This run uses the IHP SG13G2 PDK with a modified .lib file. The gates' delay, capacitance and power values were changed, so the results differ from those of the original IHP SG13G2. The other PDK files (.lef, .gds, wire RC) are unchanged.

$ cat config.mk
export PLATFORM = ihp-sg13g2
export DESIGN_NAME = regwrite_trace_buffer
export DESIGN_NICKNAME = d
export VERILOG_FILES = /design/src/rtl/regwrite_trace_buffer_pkg.sv /design/src/rtl/regwrite_trace_buffer_fifo_mem.sv /design/src/rtl/regwrite_trace_buffer.sv
export SDC_FILE = /design/constraint.sdc
export NUM_CORES = 1
export LEC_CHECK = 0
export BUFFER_PORTS_ARGS = -buffer_cell sg13g2_buf_2
export CORE_MARGIN = 17
export CORE_UTILIZATION = 45
export DETAILED_ROUTE_END_ITERATION = 10
export LIB_FILES = /design/modified/sg13g2_stdcell_typ_1p20V_25C.lib
export PLACE_DENSITY = 0.65
export REMOVE_ABC_BUFFERS = 1
export SETUP_SLACK_MARGIN = 0.4
export SYNTH_ARGS = -nofsm -noshare
export SYNTH_HDL_FRONTEND = slang
export SYNTH_HIERARCHICAL = 1
export SYNTH_SLANG_ARGS = --single-unit
$ cat constraint.sdc
create_clock -name clk -period 2.57 [get_ports clk]
set_input_delay 0.3855 -clock clk [delete_from_list [all_inputs] [get_ports clk]]
set_output_delay 0.3855 -clock clk [all_outputs]
set_load 0.01 [all_outputs]
$ cat src/rtl/regwrite_trace_buffer_pkg.sv
// Shared definitions for the register write-back trace buffer.
// Entry layout, packed MSB to LSB: {seq, pc, rd, data}.
// The field widths and slice offsets below are used by both the top level
// and the storage array, so the entry format is defined only here.
package regwrite_trace_buffer_pkg;

  localparam int RD_W = 5;

  function automatic int entry_width(input int seq_w, input int xlen);
    return seq_w + xlen + RD_W + xlen;
  endfunction

  // Field LSB offsets inside a packed entry.
  function automatic int data_lsb();
    return 0;
  endfunction

  function automatic int rd_lsb(input int xlen);
    return xlen;
  endfunction

  function automatic int pc_lsb(input int xlen);
    return xlen + RD_W;
  endfunction

  function automatic int seq_lsb(input int xlen);
    return xlen + RD_W + xlen;
  endfunction

endpackage

$ cat src/rtl/regwrite_trace_buffer_fifo_mem.sv
// trace_fifo_mem: DEPTH x WIDTH register array for trace entries.
// One synchronous write port and one asynchronous read port.
// The storage is deliberately not reset; the top level masks the read data
// while the FIFO is empty, so stale contents are never observable.
// Ports:
//   clk      - write clock
//   wr_en    - write strobe
//   wr_addr  - write index
//   wr_data  - entry to store
//   rd_addr  - read index
//   rd_data  - entry at rd_addr (combinational)
module trace_fifo_mem
  import regwrite_trace_buffer_pkg::*;
#(
  parameter int DEPTH = 16,
  parameter int WIDTH = 85
) (
  input  logic                     clk,
  input  logic                     wr_en,
  input  logic [$clog2(DEPTH)-1:0] wr_addr,
  input  logic [WIDTH-1:0]         wr_data,
  input  logic [$clog2(DEPTH)-1:0] rd_addr,
  output logic [WIDTH-1:0]         rd_data
);

  logic [WIDTH-1:0] mem_q [DEPTH];

  always_ff @(posedge clk) begin
    if (wr_en) begin
      mem_q[wr_addr] <= wr_data;
    end
  end

  assign rd_data = mem_q[rd_addr];

endmodule

$ cat src/rtl/regwrite_trace_buffer.sv
// regwrite_trace_buffer: captures register write-back events (pc, rd, data)
// into a first-word-fall-through FIFO, tags each with a sequence number and
// drains them to a debug host over a valid/ready port. Events lost because
// the FIFO is full are counted (saturating) and flagged with a sticky bit.
// Ports:
//   clk, reset           - core clock; asynchronous active-low reset
//   capture_en           - gate for event capture
//   clear                - synchronous flush of FIFO, seq, drop counter, flag
//   wb_valid/pc/rd/data  - write-back tap from the core
//   out_valid/out_ready  - drain handshake
//   out_seq/pc/rd/data   - head entry (zero while out_valid=0)
//   level                - occupied entries
//   overflow             - sticky drop flag
//   drop_count           - dropped events, saturating
module regwrite_trace_buffer
  import regwrite_trace_buffer_pkg::*;
#(
  parameter int DEPTH = 16,
  parameter int XLEN  = 32,
  parameter int SEQ_W = 16
) (
  input  logic                     clk,
  input  logic                     reset,
  input  logic                     capture_en,
  input  logic                     clear,
  input  logic                     wb_valid,
  input  logic [XLEN-1:0]          wb_pc,
  input  logic [4:0]               wb_rd,
  input  logic [XLEN-1:0]          wb_data,
  output logic                     out_valid,
  input  logic                     out_ready,
  output logic [SEQ_W-1:0]         out_seq,
  output logic [XLEN-1:0]          out_pc,
  output logic [4:0]               out_rd,
  output logic [XLEN-1:0]          out_data,
  output logic [$clog2(DEPTH):0]   level,
  output logic                     overflow,
  output logic [SEQ_W-1:0]         drop_count
);

  localparam int AW      = $clog2(DEPTH);
  localparam int EW      = entry_width(SEQ_W, XLEN);
  localparam int DATA_LO = data_lsb();
  localparam int RD_LO   = rd_lsb(XLEN);
  localparam int PC_LO   = pc_lsb(XLEN);
  localparam int SEQ_LO  = seq_lsb(XLEN);

  logic [AW:0]      wr_ptr_q, wr_ptr_d;
  logic [AW:0]      rd_ptr_q, rd_ptr_d;
  logic [SEQ_W-1:0] seq_q, seq_d;
  logic [SEQ_W-1:0] drop_count_q, drop_count_d;
  logic             overflow_q, overflow_d;

  logic          empty;
  logic          full;
  logic          wb_event;
  logic          pop;
  logic          push;
  logic          drop;
  logic [EW-1:0] wr_entry;
  logic [EW-1:0] rd_entry;

  // Extra pointer MSB distinguishes full from empty when the indices match.
  assign empty    = (wr_ptr_q == rd_ptr_q);
  assign full     = (wr_ptr_q[AW] != rd_ptr_q[AW]) &&
                    (wr_ptr_q[AW-1:0] == rd_ptr_q[AW-1:0]);
  assign wb_event = capture_en & wb_valid & (wb_rd != 5'd0);
  assign pop      = ~empty & out_ready;
  // A pop frees the slot at the same edge, so a full FIFO can still accept.
  assign push     = wb_event & (~full | pop) & ~clear;
  assign drop     = wb_event & full & ~pop;

  assign wr_entry = {seq_q, wb_pc, wb_rd, wb_data};

  trace_fifo_mem #(
    .DEPTH (DEPTH),
    .WIDTH (EW)
  ) u_mem (
    .clk     (clk),
    .wr_en   (push),
    .wr_addr (wr_ptr_q[AW-1:0]),
    .wr_data (wr_entry),
    .rd_addr (rd_ptr_q[AW-1:0]),
    .rd_data (rd_entry)
  );

  always_comb begin
    wr_ptr_d     = wr_ptr_q;
    rd_ptr_d     = rd_ptr_q;
    seq_d        = seq_q;
    drop_count_d = drop_count_q;
    overflow_d   = overflow_q;
    if (clear) begin
      wr_ptr_d     = '0;
      rd_ptr_d     = '0;
      seq_d        = '0;
      drop_count_d = '0;
      overflow_d   = 1'b0;
    end else begin
      if (pop) begin
        rd_ptr_d = rd_ptr_q + (AW+1)'(1);
      end
      if (push) begin
        wr_ptr_d = wr_ptr_q + (AW+1)'(1);
      end
      // Sequence advances for dropped events too, leaving a visible gap.
      if (wb_event) begin
        seq_d = seq_q + SEQ_W'(1);
      end
      if (drop) begin
        overflow_d = 1'b1;
        if (drop_count_q != '1) begin
          drop_count_d = drop_count_q + SEQ_W'(1);
        end
      end
    end
  end

  always_ff @(posedge clk or negedge reset) begin
    if (!reset) begin
      wr_ptr_q     <= '0;
      rd_ptr_q     <= '0;
      seq_q        <= '0;
      drop_count_q <= '0;
      overflow_q   <= 1'b0;
    end else begin
      wr_ptr_q     <= wr_ptr_d;
      rd_ptr_q     <= rd_ptr_d;
      seq_q        <= seq_d;
      drop_count_q <= drop_count_d;
      overflow_q   <= overflow_d;
    end
  end

  // Head fields are forced to zero while empty so unreset storage never leaks.
  assign out_valid  = ~empty;
  assign out_seq    = empty ? '0 : rd_entry[SEQ_LO  +: SEQ_W];
  assign out_pc     = empty ? '0 : rd_entry[PC_LO   +: XLEN];
  assign out_rd     = empty ? '0 : rd_entry[RD_LO   +: RD_W];
  assign out_data   = empty ? '0 : rd_entry[DATA_LO +: XLEN];
  assign level      = wr_ptr_q - rd_ptr_q;
  assign overflow   = overflow_q;
  assign drop_count = drop_count_q;

endmodule
$ cat ihp-sg13g2_excerpts/config.mk
# Some lines of ihp-sg13g2/config.mk
# The design's config.mk overrides what is set with ?=.
export DONT_USE_CELLS += \
sg13g2_lgcp_1 \
sg13g2_sighold \
sg13g2_slgcp_1 \
sg13g2_dfrbp_2
export CORE_MARGIN ?= 17.5
export PLACE_DENSITY ?= 0.65
export MIN_ROUTING_LAYER    ?= Metal2
export MAX_ROUTING_LAYER    ?= Metal5
$ cat ihp-sg13g2_excerpts/tech.lef
# Some lines of ihp-sg13g2/lef/sg13g2_tech.lef
LAYER Metal2
  TYPE ROUTING ;
  DIRECTION VERTICAL ;
  PITCH 0.48 ;
  WIDTH 0.20 ;
END Metal2
LAYER Metal3
  TYPE ROUTING ;
  DIRECTION HORIZONTAL ;
  PITCH 0.42 ;
  WIDTH 0.20 ;
END Metal3
LAYER Metal4
  TYPE ROUTING ;
  DIRECTION VERTICAL ;
  PITCH 0.48 ;
  WIDTH 0.20 ;
END Metal4
LAYER Metal5
  TYPE ROUTING ;
  DIRECTION HORIZONTAL ;
  PITCH 0.42 ;
  WIDTH 0.20 ;
END Metal5
# Some lines of ihp-sg13g2/lef/sg13g2_stdcell.lef
SITE CoreSite
  CLASS CORE ;
  SIZE 0.48 BY 3.78 ;
END CoreSite
$ cat ihp-sg13g2_excerpts/setRC.tcl
# Some lines of ihp-sg13g2/setRC.tcl
# Resistance in kohm and capacitance in pF, per um of wire. Final timing uses extracted values instead.
set_layer_rc -layer Metal2 -resistance 2.53519E-03 -capacitance 1.69121E-04
set_layer_rc -layer Metal3 -resistance 1.54329E-03 -capacitance 1.82832E-04
set_layer_rc -layer Metal4 -resistance 6.31424E-04 -capacitance 1.66454E-04
set_layer_rc -layer Metal5 -resistance 6.84051E-04 -capacitance 8.57431E-05
set_wire_rc -signal -resistance 2.07259E-03 -capacitance 1.73072E-04
set_wire_rc -clock -resistance 2.48603E-03 -capacitance 1.44812E-04
$ cat ihp-sg13g2_excerpts/modified/cells.lib
/* modified .lib: these are not the original PDK's values */
/* An excerpt, not the whole library; the values are the modified ones that the flow read. It holds,
   for a selection of cell families, the type with the most instances after synthesis of run 1. Some
   cells of the worst setup path after synthesis of run 1 are included. Some of that path's arcs
   have their delay table, with only the index points near the path's slews and loads. Where several
   tables fit an arc's edges, the slowest sets its delay; tables that set no delay on this path are
   left out. Further tables are examples, with their first few index points only. Everything else is
   left out. */
/* /design/modified/sg13g2_stdcell_typ_1p20V_25C.lib (modified) */
library (sg13g2_stdcell_typ_1p20V_25C) {
  delay_model : table_lookup;
  capacitive_load_unit (1,pf);
  leakage_power_unit : "1pW";
  time_unit : "1ns";
  voltage_unit : "1V";
  input_threshold_pct_fall : 50;
  input_threshold_pct_rise : 50;
  nom_voltage : 1.2;
  output_threshold_pct_fall : 50;
  output_threshold_pct_rise : 50;
  slew_lower_threshold_pct_fall : 20;
  slew_lower_threshold_pct_rise : 20;
  slew_upper_threshold_pct_fall : 80;
  slew_upper_threshold_pct_rise : 80;
  power_lut_template (POWER_7x7ds1) {
    variable_1 : input_transition_time;
    variable_2 : total_output_net_capacitance;
  }
  lu_table_template (TIMING_DELAY_7x7ds1) {
    variable_1 : input_net_transition;
    variable_2 : total_output_net_capacitance;
  }
  power_lut_template (passive_POWER_7x1ds1) {
    variable_1 : input_transition_time;
  }
  cell (sg13g2_a21oi_1) {
    area : 9.072;
    pin (Y) {
      direction : "output";
      function : "!((A1*A2)+B1)";
      max_capacitance : 0.3;
      timing () {
        related_pin : "A1";
        timing_sense : negative_unate;
        timing_type : combinational;
        cell_rise (TIMING_DELAY_7x7ds1) {
          index_1 ("0.0186, 0.0966");
          index_2 ("0.001, 0.0234");
          values ( \
            "0.0558231, 0.212657", \
            "0.0864509, 0.251283" \
          );
        }
      }
    }
    pin (A1) {
      direction : "input";
      capacitance : 0.00229058;
    }
    pin (A2) {
      direction : "input";
      capacitance : 0.00231761;
    }
    pin (B1) {
      direction : "input";
      capacitance : 0.0021875;
    }
  }
  cell (sg13g2_a22oi_1) {
    area : 10.8486;
    cell_leakage_power : 280.507;
    pin (Y) {
      direction : "output";
      function : "!((A1*A2)+(B1*B2))";
      max_capacitance : 0.3;
      internal_power () {
        related_pin : "B2";
        rise_power (POWER_7x7ds1) {
          index_1 ("0.0186, 0.0966, 0.174");
          index_2 ("0.001, 0.0234");
          values ( \
            "0.0030705, 0.00336044", \
            "0.00275628, 0.00309213", \
            "0.00281847, 0.0030691" \
          );
        }
      }
    }
    pin (A1) {
      direction : "input";
      capacitance : 0.00235874;
    }
    pin (A2) {
      direction : "input";
      capacitance : 0.00235272;
    }
    pin (B1) {
      direction : "input";
      capacitance : 0.00230878;
    }
    pin (B2) {
      direction : "input";
      capacitance : 0.0022917;
    }
  }
  cell (sg13g2_and2_1) {
    area : 9.072;
    cell_leakage_power : 200.911;
    pin (X) {
      direction : "output";
      function : "(A*B)";
      max_capacitance : 0.3;
      timing () {
        related_pin : "A";
        timing_sense : positive_unate;
        timing_type : combinational;
        cell_rise (TIMING_DELAY_7x7ds1) {
          index_1 ("0.0186, 0.0966, 0.174");
          index_2 ("0.001, 0.0234");
          values ( \
            "0.106739, 0.217482", \
            "0.158564, 0.270874", \
            "0.192574, 0.306214" \
          );
        }
      }
    }
    pin (A) {
      direction : "input";
      capacitance : 0.00223745;
    }
    pin (B) {
      direction : "input";
      capacitance : 0.00223179;
    }
  }
  cell (sg13g2_buf_1) {
    area : 7.2576;
    cell_leakage_power : 164.372;
    pin (X) {
      direction : "output";
      function : "A";
      max_capacitance : 0.3;
    }
    pin (A) {
      direction : "input";
      capacitance : 0.00217285;
    }
  }
  cell (sg13g2_buf_16) {
    area : 45.36;
    pin (X) {
      direction : "output";
      function : "A";
      max_capacitance : 4.8;
      timing () {
        related_pin : "A";
        timing_sense : positive_unate;
        timing_type : combinational;
        cell_rise (TIMING_DELAY_7x7ds1) {
          index_1 ("0.0186, 0.0966, 0.174");
          index_2 ("0.001, 0.3744");
          values ( \
            "0.0604472, 0.140337", \
            "0.101099, 0.182278", \
            "0.127468, 0.210825" \
          );
        }
      }
    }
    pin (A) {
      direction : "input";
      capacitance : 0.0163679;
    }
  }
  cell (sg13g2_dfrbpq_1) {
    area : 48.9888;
    cell_leakage_power : 1036.35;
    pin (Q) {
      direction : "output";
      function : "IQ";
      max_capacitance : 0.3;
      timing () {
        related_pin : "CLK";
        timing_sense : non_unate;
        timing_type : rising_edge;
        cell_rise (TIMING_DELAY_7x7ds1) {
          index_1 ("0.0186, 0.0966");
          index_2 ("0.001, 0.0234, 0.039");
          values ( \
            "0.254789, 0.361136, 0.431741", \
            "0.316029, 0.423314, 0.494108" \
          );
        }
      }
    }
    pin (CLK) {
      direction : "input";
      capacitance : 0.00204956;
      internal_power () {
        rise_power (passive_POWER_7x1ds1) {
          index_1 ("0.0186, 0.0966, 0.174");
          values ( \
            "0.0142504, 0.013752, 0.0137861" \
          );
        }
      }
    }
    pin (D) {
      direction : "input";
      capacitance : 0.00105052;
    }
    pin (RESET_B) {
      direction : "input";
      capacitance : 0.00376413;
    }
    ff (IQ,IQN) {
      clear : "RESET_B'";
      clocked_on : "CLK";
      next_state : "D";
    }
  }
  cell (sg13g2_inv_1) {
    area : 5.4432;
    cell_leakage_power : 128.527;
    pin (Y) {
      direction : "output";
      function : "!(A)";
      max_capacitance : 0.3;
      timing () {
        related_pin : "A";
        timing_sense : negative_unate;
        timing_type : combinational;
        cell_rise (TIMING_DELAY_7x7ds1) {
          index_1 ("0.0186, 0.0966");
          index_2 ("0.001, 0.0234");
          values ( \
            "0.0281736, 0.116309", \
            "0.0545718, 0.174509" \
          );
        }
      }
    }
    pin (A) {
      direction : "input";
      capacitance : 0.00321154;
    }
  }
  cell (sg13g2_mux2_1) {
    area : 18.144;
    cell_leakage_power : 369.509;
    pin (X) {
      direction : "output";
      function : "(!S*A0)+(S*A1)";
      max_capacitance : 0.3;
      timing () {
        related_pin : "S";
        timing_sense : negative_unate;
        timing_type : combinational;
        when : "(A0 * !A1)";
        cell_fall (TIMING_DELAY_7x7ds1) {
          index_1 ("0.0186, 0.0966");
          index_2 ("0.001, 0.0234");
          values ( \
            "0.227315, 0.335682", \
            "0.282067, 0.390315" \
          );
        }
      }
      internal_power () {
        related_pin : "S";
        rise_power (POWER_7x7ds1) {
          index_1 ("0.0186, 0.0966, 0.174");
          index_2 ("0.001, 0.0234, 0.039");
          values ( \
            "0.00989368, 0.0103085, 0.0103385", \
            "0.00979412, 0.0101879, 0.0102516", \
            "0.00976011, 0.0100768, 0.0101439" \
          );
        }
      }
    }
    pin (A0) {
      direction : "input";
      capacitance : 0.00258591;
    }
    pin (A1) {
      direction : "input";
      capacitance : 0.00268269;
    }
    pin (S) {
      direction : "input";
      capacitance : 0.00469679;
    }
  }
  cell (sg13g2_nand2_1) {
    area : 7.2576;
    cell_leakage_power : 107.244;
    pin (Y) {
      direction : "output";
      function : "!(A*B)";
      max_capacitance : 0.3;
    }
    pin (A) {
      direction : "input";
      capacitance : 0.00259734;
    }
    pin (B) {
      direction : "input";
      capacitance : 0.00268031;
    }
  }
  cell (sg13g2_nand2b_2) {
    area : 14.5152;
    pin (Y) {
      direction : "output";
      function : "!(!A_N*B)";
      max_capacitance : 0.6;
      timing () {
        related_pin : "B";
        timing_sense : negative_unate;
        timing_type : combinational;
        cell_fall (TIMING_DELAY_7x7ds1) {
          index_1 ("0.0186, 0.0966, 0.174");
          index_2 ("0.001, 0.0468");
          values ( \
            "0.0277715, 0.130387", \
            "0.0490339, 0.17208", \
            "0.0608458, 0.208318" \
          );
        }
      }
    }
    pin (A_N) {
      direction : "input";
      capacitance : 0.00197971;
    }
    pin (B) {
      direction : "input";
      capacitance : 0.00505409;
    }
  }
  cell (sg13g2_nor2_1) {
    area : 7.2576;
    cell_leakage_power : 174.969;
    pin (Y) {
      direction : "output";
      function : "!(A+B)";
      max_capacitance : 0.3;
    }
    pin (A) {
      direction : "input";
      capacitance : 0.00334475;
    }
    pin (B) {
      direction : "input";
      capacitance : 0.00321097;
    }
  }
  cell (sg13g2_nor4_2) {
    area : 21.7728;
    pin (Y) {
      direction : "output";
      function : "!(A+B+C+D)";
      max_capacitance : 0.6;
      timing () {
        related_pin : "B";
        timing_sense : negative_unate;
        timing_type : combinational;
        cell_fall (TIMING_DELAY_7x7ds1) {
          index_1 ("0.174, 0.3294");
          index_2 ("0.001, 0.0468");
          values ( \
            "0.0776139, 0.164324", \
            "0.102937, 0.21981" \
          );
        }
      }
    }
    pin (A) {
      direction : "input";
      capacitance : 0.00633477;
    }
    pin (B) {
      direction : "input";
      capacitance : 0.00628888;
    }
    pin (C) {
      direction : "input";
      capacitance : 0.00623927;
    }
    pin (D) {
      direction : "input";
      capacitance : 0.00608737;
    }
  }
  cell (sg13g2_o21ai_1) {
    area : 9.072;
    cell_leakage_power : 144.37;
    pin (Y) {
      direction : "output";
      function : "!((A1+A2)*B1)";
      max_capacitance : 0.3;
      timing () {
        related_pin : "A1";
        timing_sense : negative_unate;
        timing_type : combinational;
        cell_rise (TIMING_DELAY_7x7ds1) {
          index_1 ("0.0186, 0.0966");
          index_2 ("0.001, 0.0234, 0.039");
          values ( \
            "0.0634994, 0.212446, 0.314435", \
            "0.0905809, 0.24323, 0.345488" \
          );
        }
      }
    }
    pin (A1) {
      direction : "input";
      capacitance : 0.00313554;
    }
    pin (A2) {
      direction : "input";
      capacitance : 0.00310676;
    }
    pin (B1) {
      direction : "input";
      capacitance : 0.00298496;
    }
  }
  cell (sg13g2_or2_1) {
    area : 9.072;
    cell_leakage_power : 156.257;
    pin (X) {
      direction : "output";
      function : "(A+B)";
      max_capacitance : 0.3;
      timing () {
        related_pin : "A";
        timing_sense : positive_unate;
        timing_type : combinational;
        cell_rise (TIMING_DELAY_7x7ds1) {
          index_1 ("0.0186, 0.0966");
          index_2 ("0.001, 0.0234");
          values ( \
            "0.0552394, 0.119894", \
            "0.0916598, 0.156827" \
          );
        }
      }
    }
    pin (A) {
      direction : "input";
      capacitance : 0.00254281;
    }
    pin (B) {
      direction : "input";
      capacitance : 0.00236603;
    }
  }
  cell (sg13g2_tiehi) {
    area : 7.2576;
    cell_leakage_power : 121.939;
    pin (L_HI) {
      direction : "output";
      function : "1";
    }
  }
  cell (sg13g2_xor2_1) {
    area : 14.5152;
    cell_leakage_power : 449.105;
    pin (X) {
      direction : "output";
      function : "(A^B)";
      max_capacitance : 0.3;
      timing () {
        related_pin : "A";
        timing_sense : positive_unate;
        timing_type : combinational;
        when : "!B";
        cell_rise (TIMING_DELAY_7x7ds1) {
          index_1 ("0.174, 0.3294");
          index_2 ("0.001, 0.0234");
          values ( \
            "0.152318, 0.303362", \
            "0.194181, 0.344395" \
          );
        }
      }
    }
    pin (A) {
      direction : "input";
      capacitance : 0.00419405;
    }
    pin (B) {
      direction : "input";
      capacitance : 0.003749;
    }
  }
}
# results with the modified .lib
* Use of the excerpt's cells after synthesis of run 1
** Cells by type
- dfrbpq_1 :: number 1403, area of all instances 68731.3 µm²
- mux2_1 :: number 1403, area of all instances 25456.0 µm²
- buf_1 :: number 197, area of all instances 1429.7 µm²
- a22oi_1 :: number 151, area of all instances 1638.1 µm²
- nand2_1 :: number 115, area of all instances 834.6 µm²
- and2_1 :: number 93, area of all instances 843.7 µm²
- buf_16 :: number 72, area of all instances 3265.9 µm²
- nor2_1 :: number 46, area of all instances 333.8 µm²
- o21ai_1 :: number 39, area of all instances 353.8 µm²
- a21oi_1 :: number 19, area of all instances 172.4 µm²
- or2_1 :: number 19, area of all instances 172.4 µm²
- xor2_1 :: number 18, area of all instances 261.3 µm²
- inv_1 :: number 14, area of all instances 76.2 µm²
- nor4_2 :: number 2, area of all instances 43.5 µm²
- nand2b_2 :: number 1, area of all instances 14.5 µm²
- tiehi :: number 1, area of all instances 7.3 µm²
- other types (22) :: number 724, area of all instances 18004.3 µm²
- all cells :: number 4317, area of all instances 121638.9 µm²

* Cell delays on the worst setup path before layout of run 1
Ideal clock, no wire load.
** Launch
- Path type :: register -> register
- Clock arrival at the launching flip-flop :: 0.0000 ns
** Arc by arc
- dfrbpq_1 :: arc CLK->Q, transitions rise->rise, input slew 0.0000 ns, load capacitance 0.0287 pF, arc delay 0.3703 ns, arrival at the output 0.3703 ns
- xor2_1 :: arc A->X, transitions rise->rise, input slew 0.2028 ns, load capacitance 0.0163 pF, arc delay 0.2629 ns, arrival at the output 0.6333 ns
- nor4_2 :: arc B->Y, transitions rise->fall, input slew 0.1973 ns, load capacitance 0.0060 pF, arc delay 0.0913 ns, arrival at the output 0.7246 ns
- buf_4 :: arc A->X, transitions fall->fall, input slew 0.0585 ns, load capacitance 0.0239 pF, arc delay 0.1054 ns, arrival at the output 0.8300 ns
- a21oi_1 :: arc A1->Y, transitions fall->rise, input slew 0.0370 ns, load capacitance 0.0217 pF, arc delay 0.2095 ns, arrival at the output 1.0395 ns
- nor2b_1 :: arc B_N->Y, transitions rise->rise, input slew 0.2438 ns, load capacitance 0.0084 pF, arc delay 0.1808 ns, arrival at the output 1.2203 ns
- nor2b_2 :: arc B_N->Y, transitions rise->rise, input slew 0.1005 ns, load capacitance 0.0105 pF, arc delay 0.1430 ns, arrival at the output 1.3633 ns
- nand2b_2 :: arc B->Y, transitions rise->fall, input slew 0.0795 ns, load capacitance 0.0034 pF, arc delay 0.0506 ns, arrival at the output 1.4139 ns
- buf_4 :: arc A->X, transitions fall->fall, input slew 0.0352 ns, load capacitance 0.0252 pF, arc delay 0.0942 ns, arrival at the output 1.5082 ns
- nor3_2 :: arc C->Y, transitions fall->rise, input slew 0.0373 ns, load capacitance 0.0084 pF, arc delay 0.0837 ns, arrival at the output 1.5918 ns
- buf_8 :: arc A->X, transitions rise->rise, input slew 0.0888 ns, load capacitance 0.0417 pF, arc delay 0.1146 ns, arrival at the output 1.7064 ns
- buf_16 :: arc A->X, transitions rise->rise, input slew 0.0399 ns, load capacitance 0.1069 pF, arc delay 0.0943 ns, arrival at the output 1.8007 ns
- buf_16 :: arc A->X, transitions rise->rise, input slew 0.0443 ns, load capacitance 0.0474 pF, arc delay 0.0838 ns, arrival at the output 1.8845 ns
- mux2_1 :: arc S->X, transitions rise->fall, input slew 0.0290 ns, load capacitance 0.0011 pF, arc delay 0.2349 ns, arrival at the output 2.1194 ns
** At the end point
- Arrival :: 2.1194 ns
- Required time :: 2.3594 ns
- Slack :: 0.2400 ns

# results with the modified .lib
==> flow_summary.yaml, run 1 <==
run_status:
  status: "finished, violations left"
  violations: "max-fanout violations, negative setup slack"
sta:
  rsz0062_at_grt: "true"
  fin_tns_setup_ns: -0.03790
  setup_viol_count_final: 4
  worst_pin_slew_ns: 0.6492
  fin_ws_ns: -0.01304
  skew_ns: 0.01206
  drv_slew: 0
  relSlewSlack: 0.7411
  finalHoldViolations: 0
  fmax_mhz: 387.1
  finalCritPeriodShare: 1.005
  drv_fanout: 1
  layout_min_cycle_time_ns: 2.583
floorplanning:
  num_io_pins: 183
  coreArea_um2: 269000
  die_y_um: 553.9
  die_x_um: 553.9
  dieArea_um2: 306800
  initial_core_util: 0.4523
  num_rows: 137
  nWellTaps: 0
layout:
  utilization: 0.5734
  nets: 6616
  fill_cells: 12770
  drive_gt1_frac: 0.1705
  syn_to_final_growth_pct: 26.79
  n_antenna_cell: 0
detailed_routing:
  vias: 38400
  wl_per_cell_um: 35.11
  wl_metal4_um: 2441
  metal3WireLength_um: 104800
  dr.pass1.iters: 5
  drt.antenna.violating_nets: 0
  drcViolationCount: 0
  wl_um: 230200
  drt-metal2-wl_um: 123000
  drt_iter0_drc: 1443
  via_per_inst: 5.856
synthesis:
  synth_area_leaders: "dfrbpq_1, mux2_1, mux4_1"
  synth_cells: 4317
  synth_area_um2: 121600
  synth_top_cell_area_share: 0.5650
  yosys-top-cells-count: "dfrbpq_1, mux2_1, mux4_1"
  synth_warnings: 4
  synth_area_per_cell_um2: 28.18
  synth-main-ff-cell: "dfrbpq_1"
  ys_ff_latch: 1403
  synth.distinct_cells: 38
  ys_seq_area_frac: 0.5650
  synth_top_area_cell: "dfrbpq_1"
cts:
  tritoncts: "built"
  clock_sinks: 1403
  htree_levels: 5
  clk_latency_ns: 0.47
  cts.reportedPaths.clkPinSlew_ns: 0.03
  cts-root-buf: "buf_16"
  cts_buffer_depth: 4
  cts-buffers-inserted: 225
grt:
  grt_use_total: 0.09458
  antenna_found_initial: 1
  grt_max_degree: 17
  grt_pass1_vias: 42830
  grt_first_pass_wirelength_um: 338600
  grt_overflow: 0
critical_path:
  worstSetupPathType: "reg -> out"
  worstSetupStartpointType: "register"
  worstPathArrival_ns: 2.20
  crit_required_ns: 2.18
  crit_fanout: 8
  critPathCaptureType: "primary output"
place:
  dp_slack_ns: -0.2879
  dpl.hpwl_um: 168200
  io_buffers: 182
  gp_congestion: 0.4676
power:
  peakVddDrop_uv: 11250
  clkPwrFrac: 0.270
  p_leak_nw: 17140
  switching_power_mw: 7.937
  p_comb_frac: 0.060
  p_seq_frac: 0.670
  switching_share: 0.1328
  finalPower_mw: 59.78
  power_density_nw_per_um2: 387.6
  p_int_mw: 51.83
min_path:
  hp-class: "in -> reg"
job:
  drv_cap: 0
area by class of cell:
type | count | area [µm²] | area share
Clock buffer | 243 | 10960 | 0.07108
Inverter | 14 | 76.20 | 0.0004941
Multi-Input combinational cell | 2411 | 44120 | 0.2860
Sequential cell | 1403 | 68740 | 0.4457
Tie cell | 1360 | 9870 | 0.06400
Timing Repair Buffer | 1126 | 20470 | 0.1327
flip-flops by register name, summed over array words and instances, names as in the netlist:
register	flops
seq_q	16
overflow	1
drop_count	16
u_mem/mem_q	1360
rd_ptr_q	5
wr_ptr_q	5
layout by cell type (no fill, tap or decap), types with 3 or more instances in the layout:
cell type / count
nand3b_1: 20
buf_8: 233
nand2b_1: 41
or3_1: 5
and2_1: 85
a21oi_2: 3
dfrbpq_2: 4
a21o_1: 4
and4_1: 5
nor4_2: 3
buf_4: 95
buf_16: 433
nor3_1: 6
nor2_2: 12
nor2b_1: 16
buf_2: 277
a22oi_1: 151
nor2_1: 40
tiehi: 1360
nor2b_2: 4
mux4_1: 306
mux2_1: 1403
buf_1: 331
xor2_1: 18
and2_2: 8
nand3_1: 52
nor3_2: 5
dfrbpq_1: 1399
nand2_1: 77
xnor2_1: 15
o21ai_1: 39
nand4_1: 12
nand2_2: 40
or2_1: 19
a21oi_1: 16
inv_1: 14
final timing paths:
path | start | endpoint | slack [ns] | depth (start not counted)
max | rd_ptr_q[2] | out_data[7] | -0.01 | 9
min | wb_pc[10] | u_mem/mem_q[4][47] | 0.22 | 2
max reg2reg | rd_ptr_q[3] | u_mem/mem_q[12][78] | 0.08 | 13
min reg2reg | overflow | overflow | 0.46 | 2
max in group asynchronous | reset | rd_ptr_q[3] | 1.72 | 3
min in group asynchronous | reset | drop_count[14] | 0.28 | 1
layer usage:
layer	vias to the layer above	part of all wire	track usage
Metal3	317	0.46	0.1607
Metal1	20370	-	-
Metal4	2	0.011	0.0002814
Metal5	-	0.0000087	0
Metal2	17710	0.53	0.2225
power groups by stage:
stage,clock [mW],combinational [mW],sequential (mW)
floorplan,0,4.09,40.4
global placement,0,3.21,40.3
detailed placement,0,3.22,40.4
CTS,16.3,3.50,40.0
global route,17.1,3.89,40.1
finish,16.2,3.56,40.1
critical path: stages, from the launching register on:
cell and delay [ns]:
dfrbpq_2 0.34, buf_16 0.13, buf_16 0.11, buf_16 0.10
buf_16 0.08, mux4_1 0.38, a22oi_1 0.25, nand2_1 0.10
and2_1 0.13, buf_2 0.10
cell families after synthesis:
family | count (synthesis) | synth area share
AND/OR/NAND/NOR | 455 | 0.03349
multiplexers | 1709 | 0.3051
buffers and inverters | 502 | 0.07401
flip-flops | 1403 | 0.5650
XOR/XNOR | 33 | 0.003938
AO/OA/AOI/OAI | 214 | 0.01833
other | 1 | 0.00005967
repair_timing:
item	CTS	global route
pin swaps	189	125
hold buffers	0	0
gates resized for setup	557	214
setup endpoints to repair	1413	1463
hold endpoints to repair	0	0
setup buffers	83	88
metrics by stage:
step	instance area (µm²)	hold slack, ns	instances
3_3_place_gp	134100	0.4469	6143
5_1_grt	154200	0.07435	6557
4_1_cts	150600	0.07504	6469
6_report	154200	0.2167	6557
2_1_floorplan	122600	0.4560	5188
3_5_place_dp	134100	0.4529	6143
(Power assumes the default switching activity.)
==> run 2, diff against run 1 <==
- CORE_MARGIN: 17 -> 30
- SETUP_SLACK_MARGIN: 0.4 -> 0.05
# results with the modified .lib
==> run 2 against run 1 <==
  * The run still ends with max-fanout violations, negative setup slack unresolved
  * First-iteration DRC count rose by 1.7%
  * Via count fell by 0.70%
  * Die area rose by 9.6%
  * Design area fell by 1.5%
  * Utilization fell by 0.85 points
  * Critical path depth rose by 1
  * Total power rose by 0.16%
  * Clock skew rose by 0.0019 ns
  * Fmax barely moved
  * Clock power barely moved
==> flow_summary.yaml, run 2 (synthesis gave the netlist of run 1 again) <==
sta:
  finalCritPeriodShare: 1.006
  relSlewSlack: 0.7668
  drv_fanout: 1
  skew_ns: 0.01395
  fmax_mhz: 386.9
  fin_ws_ns: -0.01434
  finalHoldViolations: 0
  fin_tns_setup_ns: -0.02680
  layout_min_cycle_time_ns: 2.584
  worst_pin_slew_ns: 0.5847
  rsz0062_at_grt: "true"
  drv_slew: 0
  holdWs_ns: 0.2070
  setup_viol_count_final: 3
critical_path:
  critPathCaptureType: "primary output"
  rr_worst_depth: 12
  crit_fanout: 8
  worstSetupPathType: "reg -> out"
  worstSetupStartpointType: "register"
  r2r_slack_ns: 0.07
  worst_path_dominant_cell_family: "buffers and inverters"
  timing.rr.start: "rd_ptr_q[0]"
  r2r_end: "u_mem/mem_q[11][80]"
  worstPathArrival_ns: 2.20
  slowest_stage: "mux4_1"
  critPathMostFrequentCell: "buf_16"
  cpPeakStageDelay_ns: 0.35
  crit_required_ns: 2.18
  crit_buf_inv: 6
  worstPathCellList: "buf_8, buf_16, buf_16, buf_16, buf_2, mux4_1, a22oi_1, nand2_2, and2_1, buf_2"
run_status:
  violations: "max-fanout violations, negative setup slack"
  status: "finished, violations left"
floorplanning:
  num_io_pins: 183
  die_y_um: 579.9
  initial_core_util: 0.4523
  dieArea_um2: 336300
  num_rows: 137
  die_x_um: 579.9
  nWellTaps: 0
  coreArea_um2: 269000
layout:
  utilization: 0.5650
  layout_commonest_cell: "mux2_1"
  largest_reg_flops: 1360
  design_area_um2: 152000
  n_antenna_cell: 0
  largest_register: "u_mem/mem_q"
  syn_to_final_growth_pct: 24.91
  drive_gt1_frac: 0.1651
  instances_no_fill: 6516
  nets: 6576
  mostFrequentLayoutCells: "mux2_1, dfrbpq_1, tiehi"
power:
  peakVddDrop_uv: 17270
  p_leak_nw: 17340
  power_density_nw_per_um2: 394.1
  finalPower_mw: 59.88
place:
  dp_cells: 6142
  place_area_um2: 134600
  dpl.hpwl_um: 169200
  io_buffers: 182
  dp_slack_ns: -0.5972
  gp_congestion: 0.4926
grt:
  grt_max_degree: 17
  grt_overflow: 0
  grt_use_total: 0.08687
  grt_first_pass_wirelength_um: 340400
  antenna_found_initial: 0
  grt_pass1_vias: 42770
detailed_routing:
  vias: 38130
  drt_iter0_drc: 1468
  via_per_inst: 5.852
  drt.antenna.violating_nets: 0
  wl_per_cell_um: 35.44
  drcViolationCount: 0
  wl_um: 230900
  dr.pass1.iters: 4
cts:
  clk_latency_ns: 0.48
  cts_hold_buf: 0
  cts-root-buf: "buf_16"
  tritoncts: "built"
  cts-buffers-inserted: 225
  cts_buffer_depth: 4
  htree_levels: 5
  clock_sinks: 1403
  cts.reportedPaths.clkPinSlew_ns: 0.03
min_path:
  hold_depth: 2
  min-delay-start: "wb_pc[31]"
  hp-class: "in -> reg"
  min_to: "u_mem/mem_q[0][68]"
job:
  drv_cap: 0
[run 2: power breakdown]
part	internal, mW	total, mW	switching (mW)
sequential	39.7	40.0	0.303
clock	10.1	16.2	6.09
combinational	2.10	3.66	1.56
total	51.9	59.9	7.96
[run 2: how the worst max path moves through the flow]
| stage | start | endpoint | cells after the start |
|---|---|---|---|
| floorplan | rd_ptr_q[2] | u_mem/mem_q[13][0] | 8 |
| global placement | wb_rd[0] | u_mem/mem_q[5][71] | 12 |
| detailed placement | wb_rd[0] | u_mem/mem_q[15][31] | 12 |
| CTS | rd_ptr_q[2] | out_data[18] | 10 |
| global route | rd_ptr_q[2] | out_pc[7] | 10 |
| finish | rd_ptr_q[0] | out_rd[4] | 10 |
[run 2: what timing repair did]
action,4_1_cts,5_1_grt
setup endpoints to repair,373,549
setup buffers,54,90
pin swaps,164,177
gates resized for setup,504,136
[run 2: cell type report]
class                      count  area, µm²
clock inverter                 1      10.89
sequential                  1403      68740
fill                       12920     117000
timing repair buffer        1086      18180
clock buffer                 241      10930
multi-input combinational   2411      44140
inverter                      14      76.20
tie                         1360       9870
[run 2: layer usage]
layer / vias to the layer above / global-route usage / part of all wire / wire, µm
Metal4: 0 / 0.0009905 / 0.0085 / 1962
Metal2: 17620 / 0.2029 / 0.53 / 122900
Metal5: - / 0 / 0 / 0
Metal3: 235 / 0.1481 / 0.46 / 106100
Metal1: 20270 / - / - / -
